--- config.mk ---
export PLATFORM = ihp-sg13g2
export DESIGN_NAME = fmul_pipe_flat
export DESIGN_NICKNAME = d
export VERILOG_FILES = /design/src/rtl/fmul_if.sv /design/src/rtl/fmul_pipe.sv /design/src/flat_wrapper.sv
export SDC_FILE = /design/constraint.sdc
export NUM_CORES = 2
export LEC_CHECK = 0
export ABC_AREA = 1
export BUFFER_PORTS_ARGS = -buffer_cell sg13g2_buf_4
export CAP_MARGIN = 20
export CELL_PAD_IN_SITES_DETAIL_PLACEMENT = 0
export CELL_PAD_IN_SITES_GLOBAL_PLACEMENT = 1
export CORE_MARGIN = 25
export CORE_UTILIZATION = 49
export CTS_CLUSTER_SIZE = 7
export DETAILED_ROUTE_END_ITERATION = 7
export PLACE_DENSITY = 0.88
export SETUP_SLACK_MARGIN = 0.5
export SLEW_MARGIN = 20
export SYNTH_ARGS = -nofsm -noshare
export SYNTH_HDL_FRONTEND = slang
export SYNTH_SLANG_ARGS = --single-unit
export TNS_END_PERCENT = 100
--- constraint.sdc ---
create_clock -name clk -period 4.45 [get_ports clk]
set_input_delay 0.445 -clock clk [delete_from_list [all_inputs] [get_ports clk]]
set_output_delay 0.445 -clock clk [all_outputs]
set_load 0.03 [all_outputs]
--- src/rtl/fmul_if.sv ---
// Operand/result channel of the pipelined FP multiplier.
// Handshake: a transfer happens on a rising edge where valid & ready are both high; the sender holds
//   its payload stable and keeps valid asserted until then, and ready may depend on the receiver's state.
interface fmul_if #(
   parameter int EXP_W = 8,
   parameter int MAN_W = 23,
   parameter int TAG_W = 5
);
   localparam int W = 1 + EXP_W + MAN_W;

   logic             in_valid;
   logic             in_ready;
   logic [W-1:0]     s;
   logic [W-1:0]     t;
   logic [TAG_W-1:0] in_tag;
   logic             out_valid;
   logic             out_ready;
   logic [W-1:0]     d;
   logic [TAG_W-1:0] out_tag;
   logic             overflow;
   logic             underflow;

   modport master (
      output in_valid, s, t, in_tag, out_ready,
      input  in_ready, out_valid, d, out_tag, overflow, underflow
   );

   modport slave (
      input  in_valid, s, t, in_tag, out_ready,
      output in_ready, out_valid, d, out_tag, overflow, underflow
   );
endinterface

--- src/rtl/fmul_pipe.sv ---
// Fully pipelined IEEE-754 multiplier, flush-to-zero, round-to-nearest-even, with tag and stall.
// The whole pipe advances together; a stalled output freezes every stage.
module fmul_pipe #(
   parameter int EXP_W = 8,
   parameter int MAN_W = 23,
   parameter int LAT   = 3,
   parameter int TAG_W = 5
) (
   input logic   clk,
   input logic   rst,
   fmul_if.slave bus
);
   localparam int W  = 1 + EXP_W + MAN_W;
   localparam int MW = MAN_W + 1;
   localparam int PW = 2 * MW;
   localparam int P  = (LAT > 3) ? LAT - 2 : 1;
   localparam logic [EXP_W+1:0] BIAS  = (EXP_W+2)'(2**(EXP_W-1) - 1);
   localparam logic [EXP_W+1:0] E_MAX = (EXP_W+2)'(2**EXP_W - 1);
   localparam logic [W-1:0] QBIT = {{(EXP_W+1){1'b0}}, 1'b1, {(MAN_W-1){1'b0}}};
   localparam logic [W-1:0] QNAN = {1'b0, {EXP_W{1'b1}}, 1'b1, {(MAN_W-1){1'b0}}};

   typedef struct packed {
      logic             v;
      logic [TAG_W-1:0] tag;
      logic             sign;
      logic [EXP_W+1:0] exp;
      logic [MW-1:0]    ma;
      logic [MW-1:0]    mb;
      logic             spec;
      logic [W-1:0]     sval;
   } op_t;

   typedef struct packed {
      logic             v;
      logic [TAG_W-1:0] tag;
      logic             sign;
      logic [EXP_W+1:0] exp;
      logic [PW-1:0]    prod;
      logic             spec;
      logic [W-1:0]     sval;
   } mid_t;

   logic en;
   assign en           = ~bus.out_valid | bus.out_ready;
   assign bus.in_ready = en;

   logic [EXP_W-1:0] ea, eb;
   logic [MAN_W-1:0] fa, fb;
   logic a_zero, b_zero, a_inf, b_inf, a_nan, b_nan;
   op_t  op_in, op_q, mul_src;
   mid_t mid_in;
   mid_t mid_q [P];

   // Unpack and classify; exponent field 0 covers both zero and subnormal (flushed).
   always_comb begin
      ea     = bus.s[W-2:MAN_W];
      eb     = bus.t[W-2:MAN_W];
      fa     = bus.s[MAN_W-1:0];
      fb     = bus.t[MAN_W-1:0];
      a_zero = (ea == '0);
      b_zero = (eb == '0);
      a_inf  = (&ea) & (fa == '0);
      b_inf  = (&eb) & (fb == '0);
      a_nan  = (&ea) & (fa != '0);
      b_nan  = (&eb) & (fb != '0);
      op_in      = '0;
      op_in.v    = bus.in_valid;
      op_in.tag  = bus.in_tag;
      op_in.sign = bus.s[W-1] ^ bus.t[W-1];
      op_in.exp  = {2'b00, ea} + {2'b00, eb} - BIAS;
      op_in.ma   = {1'b1, fa};
      op_in.mb   = {1'b1, fb};
      op_in.spec = a_nan | b_nan | a_inf | b_inf | a_zero | b_zero;
      if (a_nan)
         op_in.sval = bus.s | QBIT;
      else if (b_nan)
         op_in.sval = bus.t | QBIT;
      else if ((a_inf & b_zero) | (b_inf & a_zero))
         op_in.sval = QNAN;
      else if (a_inf | b_inf)
         op_in.sval = {op_in.sign, {EXP_W{1'b1}}, {MAN_W{1'b0}}};
      else
         op_in.sval = {op_in.sign, {(W-1){1'b0}}};
   end

   always_ff @(posedge clk) begin
      if (rst)
         op_q <= '0;
      else if (en)
         op_q <= op_in;
   end

   // With LAT=2 the multiply sits directly behind the input, skipping the operand register.
   assign mul_src = (LAT == 2) ? op_in : op_q;

   always_comb begin
      mid_in      = '0;
      mid_in.v    = mul_src.v;
      mid_in.tag  = mul_src.tag;
      mid_in.sign = mul_src.sign;
      mid_in.exp  = mul_src.exp;
      mid_in.prod = {{MW{1'b0}}, mul_src.ma} * {{MW{1'b0}}, mul_src.mb};
      mid_in.spec = mul_src.spec;
      mid_in.sval = mul_src.sval;
   end

   always_ff @(posedge clk) begin
      if (rst) begin
         for (int i = 0; i < P; i++) mid_q[i] <= '0;
      end else if (en) begin
         mid_q[0] <= mid_in;
         for (int i = 1; i < P; i++) mid_q[i] <= mid_q[i-1];
      end
   end

   mid_t             m;
   logic             msb, guard, sticky, rnd, ovf_c, unf_c;
   logic [PW-2:0]    nprod;
   logic [MAN_W-1:0] frac;
   logic [MAN_W:0]   frac_r;
   logic [EXP_W+1:0] res_e;
   logic [W-1:0]     res;

   // Normalise to 1.x, round on guard/sticky; a carry out of the fraction bumps the exponent.
   always_comb begin
      m      = mid_q[P-1];
      msb    = m.prod[PW-1];
      nprod  = msb ? m.prod[PW-2:0] : {m.prod[PW-3:0], 1'b0};
      frac   = nprod[PW-2 -: MAN_W];
      guard  = nprod[PW-2-MAN_W];
      sticky = |nprod[PW-3-MAN_W:0];
      rnd    = guard & (sticky | frac[0]);
      frac_r = {1'b0, frac} + (MAN_W+1)'(rnd);
      res_e  = m.exp + (EXP_W+2)'(msb) + (EXP_W+2)'(frac_r[MAN_W]);
      ovf_c  = 1'b0;
      unf_c  = 1'b0;
      if (m.spec) begin
         res = m.sval;
      end else if ($signed(res_e) >= $signed(E_MAX)) begin
         res   = {m.sign, {EXP_W{1'b1}}, {MAN_W{1'b0}}};
         ovf_c = 1'b1;
      end else if (res_e[EXP_W+1] | (res_e == '0)) begin
         res   = {m.sign, {(W-1){1'b0}}};
         unf_c = 1'b1;
      end else begin
         res = {m.sign, res_e[EXP_W-1:0], frac_r[MAN_W-1:0]};
      end
   end

   always_ff @(posedge clk) begin
      if (rst) begin
         bus.out_valid <= 1'b0;
         bus.d         <= '0;
         bus.out_tag   <= '0;
         bus.overflow  <= 1'b0;
         bus.underflow <= 1'b0;
      end else if (en) begin
         bus.out_valid <= m.v;
         bus.d         <= res;
         bus.out_tag   <= m.tag;
         bus.overflow  <= ovf_c;
         bus.underflow <= unf_c;
      end
   end
endmodule

--- src/flat_wrapper.sv ---
// flat-port wrapper written by rule: the top's interface ports become plain ports
module fmul_pipe_flat 
#(
   parameter int EXP_W = 8,
   parameter int MAN_W = 23,
   parameter int LAT   = 3,
   parameter int TAG_W = 5
)
  (clk, rst, bus_in_valid, bus_s, bus_t, bus_in_tag, bus_out_ready, bus_in_ready, bus_out_valid, bus_d, bus_out_tag, bus_overflow, bus_underflow);
  fmul_if #(.EXP_W(EXP_W), .MAN_W(MAN_W), .TAG_W(TAG_W)) bus_i ();
  input logic clk;
  input logic rst;
  input wire logic [$bits(bus_i.in_valid)-1:0] bus_in_valid;
  input wire logic [$bits(bus_i.s)-1:0] bus_s;
  input wire logic [$bits(bus_i.t)-1:0] bus_t;
  input wire logic [$bits(bus_i.in_tag)-1:0] bus_in_tag;
  input wire logic [$bits(bus_i.out_ready)-1:0] bus_out_ready;
  output wire logic [$bits(bus_i.in_ready)-1:0] bus_in_ready;
  output wire logic [$bits(bus_i.out_valid)-1:0] bus_out_valid;
  output wire logic [$bits(bus_i.d)-1:0] bus_d;
  output wire logic [$bits(bus_i.out_tag)-1:0] bus_out_tag;
  output wire logic [$bits(bus_i.overflow)-1:0] bus_overflow;
  output wire logic [$bits(bus_i.underflow)-1:0] bus_underflow;
  assign bus_i.in_valid = bus_in_valid;
  assign bus_i.s = bus_s;
  assign bus_i.t = bus_t;
  assign bus_i.in_tag = bus_in_tag;
  assign bus_i.out_ready = bus_out_ready;
  assign bus_in_ready = bus_i.in_ready;
  assign bus_out_valid = bus_i.out_valid;
  assign bus_d = bus_i.d;
  assign bus_out_tag = bus_i.out_tag;
  assign bus_overflow = bus_i.overflow;
  assign bus_underflow = bus_i.underflow;
  fmul_pipe #(.EXP_W(EXP_W), .MAN_W(MAN_W), .LAT(LAT), .TAG_W(TAG_W)) u_core (.clk(clk), .rst(rst), .bus(bus_i));
endmodule
==> impl_metrics.env <==
export IMPL_finalWirelength_mm=136.7
export IMPL_numCtsBuffers=41
export IMPL_ys_flop_type="dfrbpq_1"
export IMPL_wl_per_cell_um=21.62
export IMPL_n_fill_cell=6978
export IMPL_syn_area_um2=58470
export IMPL_r2r_start="u_core.mul_src[58]$_SDFFE_PP0P_"
export IMPL_hold_viol=0
export IMPL_synth_top_area_cell="dfrbpq_1"
export IMPL_violations="setup timing"
export IMPL_die_h_um=395.4
export IMPL_cts_tree="done"
export IMPL_worstSetupEndpointType="register"
export IMPL_rows=91
export IMPL_path_class="reg2reg"
export IMPL_period_minus_slack_ns=4.591
export IMPL_fanout_violations=0
export IMPL_place_hpwl_mm=109.1
export IMPL_synth_most_common_cell="nand2_1"
export IMPL_skew_ns=0.01611
export IMPL_synth_top_area_share_pct=18.52
export IMPL_cts_sinks=221
export IMPL_fin_util_pct=58.37
export IMPL_dp_cells=5722
export IMPL_fmax_mhz=217.8
export IMPL_fin_nets=6397
export IMPL_p_leak_nw=3394
export IMPL_grt_overflow_total=0
export IMPL_crit_slowest_cell="dfrbpq_2"
export IMPL_detail_route_antenna_nets=0
export IMPL_first_pass_iters=5
export IMPL_rr_worst_depth=55
export IMPL_worst_slew_pin_transition_ns=0.5181
export IMPL_worst_path_most_repeated_cell="buf_1"
export IMPL_ys_types=37
export IMPL_core_um2=118500
export IMPL_max_vdd_ir_drop_mv=10.91
export IMPL_wl_metal3_mm=58.17
export IMPL_antenna_found_initial=0
export IMPL_drtIter0Drc=1836
export IMPL_clk_pin_slew_ns=0.03
export IMPL_power_density_nw_per_um2=152.2
export IMPL_ys_seq_area_share_pct=18.52
export IMPL_synth_top_cells_by_count="1136 x nand2_1, 678 x inv_1, 501 x xor2_1"
export IMPL_postPlaceCellArea_um2=61910
export IMPL_stdcell_area_um2=69200
export IMPL_worstHoldPathType="reg2reg"
export IMPL_maxCapViolCount=0
export IMPL_die_area_um2=156400
export IMPL_vias=34398
export IMPL_wl_metal2_mm=71.55
export IMPL_netlist_instances=5285
export IMPL_gp_congestion=0.4892
export IMPL_die_w_um=395.4
export IMPL_syn_area_per_cell_um2=11.06
export IMPL_grt_pass1_vias=32813
export IMPL_antennaDiodeCount=0
export IMPL_slew_headroom_pct=79.34
export IMPL_start_util_pct=49.32
export IMPL_setup_ws_ns=-0.1406
export IMPL_min_path_cells=2
export IMPL_outcome="finished, violations left"
export IMPL_drv_slew=0
export IMPL_rsz0062_at_grt="yes"
export IMPL_cp_required_ns=4.59
export IMPL_root_buffer="buf_16"
export IMPL_min_from="u_core.mid_q[0][92]$_SDFFCE_PN0P_"
export IMPL_yosys_register_bits=221
export IMPL_drc=0
export IMPL_start_kind="register"
export IMPL_slowest_delay_ns=0.23
export IMPL_insertion_delay_ns=0.28
export IMPL_grt_pass1_wl_mm=206.9
export IMPL_vias_per_cell=5.439
export IMPL_grt_max_degree=9
export IMPL_pre_cts_slack_ns=-0.1819
export IMPL_wl_metal4_mm=6.976
export IMPL_drive_gt1_share_pct=10.47
export IMPL_fin_crit_sh_pct=103.2
export IMPL_setup_viol=7
export IMPL_r2r_slack_ns=-0.14
export IMPL_yosysWarnings=1
export IMPL_worstReg2RegEnd="u_core.mid_q[0][44]$_SDFFCE_PN0P_"
export IMPL_fin_cells=6324
export IMPL_tap_cell_count=0
export IMPL_clock_path_buffers=3
export IMPL_cts_htree_levels=3
export IMPL_ioPinCount=114
export IMPL_port_buffers=113
export IMPL_worstPathMaxFanout=6
export IMPL_synthTopCellsByArea="dfrbpq_1 19%, nand2_1 14%, xor2_1 12%, xnor2_1 12%, inv_1 6.3%"
export IMPL_whs_endpoint="u_core.mid_q[0][92]$_SDFFCE_PN0P_"
export IMPL_arrival_ns=4.73
export IMPL_area_delta_synth_final_pct=18.34
export IMPL_track_usage_pct=10.92
## flip-flops by register name, indices dropped and copies added (netlist names)
signal                cells
u_core.mid_q             91
u_core.bus.out_valid      1
u_core.bus.out_tag        5
u_core.mid_in            43
u_core.bus.d             32
u_core.bus.underflow      1
u_core.mul_src           47
u_core.bus.overflow       1
## cell type report
class | instances | area [µm²] | share of cell area [%]
Tie cell | 221 | 1604 | 2.318
Sequential cell | 221 | 10890 | 15.73
Clock inverter | 2 | 12.70 | 0.01835
Multi-Input combinational cell | 4127 | 41600 | 60.11
Inverter | 683 | 3747 | 5.414
Timing Repair Buffer | 1029 | 9495 | 13.72
Clock buffer | 41 | 1860 | 2.688
## what timing repair did
item                       4_1_cts  5_1_grt
setup buffers                  384      175
gates resized for setup        159      156
pin swaps                      175      209
setup endpoints to repair       53       64
hold buffers                     0        0
cloned                           0        0
## through the flow
stage,power (mW),setup TNS [ns],hold slack [ns]
floorplan,6.569,0,0.2657
global placement,7.419,-0.05988,0.2770
detailed placement,7.498,-0.1824,0.2810
CTS,10.04,0,0.2436
global route,11.16,-5.244,0.2427
finish,10.53,-0.4099,0.2838
## worst max-delay path, delay by kind of cell, from the launching register on
kind | cells | cell delay [ns]
buf+inv | 35 | 2.50
simple gates | 15 | 1.24
xor+xnor | 3 | 0.33
compound gates | 2 | 0.17
flops | 1 | 0.23
## cells in the final DEF (no fill, tap or decap), types with 15 or more instances in the layout
cell type / n
a21o_1: 106
buf_1: 747
nand2_2: 181
nand2_1: 1051
buf_16: 43
dfrbpq_2: 33
buf_4: 129
inv_2: 17
xor2_1: 501
nor2_2: 44
dfrbpq_1: 188
nor4_1: 16
o21ai_1: 367
nand4_1: 24
tiehi: 221
nor2_1: 355
buf_8: 51
nand3_1: 201
a21oi_1: 281
and2_1: 90
xnor2_1: 475
buf_2: 100
a22oi_1: 60
nand2b_1: 147
a21oi_2: 33
nor3_1: 15
nor2b_1: 117
inv_1: 668
nand2b_2: 15
## report_power, final
group	internal (mW)	switching, mW
Sequential	3.01	0.120
Clock	1.34	0.688
Combinational	2.50	2.87
## logic make-up after synthesis
logic type	count (synthesis)	synth area share, %
other cells	1	0.01241
flops	221	18.52
mux	1	0.03103
compound gates	852	14.16
buf+inv	936	11.39
xor+xnor	976	24.23
simple gates	2298	31.66
## how the worst max path moves through the flow
stage	to	start	slack (ns)	cells past startpoint
after floorplan	u_core.bus.d[27]$_SDFFE_PP0P_	u_core.mid_q[0][80]$_SDFFCE_PN0P_	0.47	51
after global placement	u_core.mid_q[0][80]$_SDFFCE_PN0P_	u_core.mul_src[37]$_SDFFE_PP0P_	-0.06	42
after detailed placement	u_core.mid_q[0][80]$_SDFFCE_PN0P_	u_core.mul_src[58]$_SDFFE_PP0P_	-0.18	52
after CTS	u_core.mid_q[0][80]$_SDFFCE_PN0P_	u_core.mul_src[60]$_SDFFE_PP0P_	0.18	37
after global routing	u_core.mid_q[0][44]$_SDFFCE_PN0P_	u_core.mul_src[58]$_SDFFE_PP0P_	-0.46	56
final	u_core.mid_q[0][44]$_SDFFCE_PN0P_	u_core.mul_src[58]$_SDFFE_PP0P_	-0.14	55
## metal layers
metal	vias to the layer above	share of wire (%)	GRT usage, %
Metal5	-	0.0095	0
Metal4	9	5.1	0.2852
Metal3	941	43	17.60
Metal2	15108	52	26.68
Metal1	18340	-	-
Power figures use the tool's default switching activity.
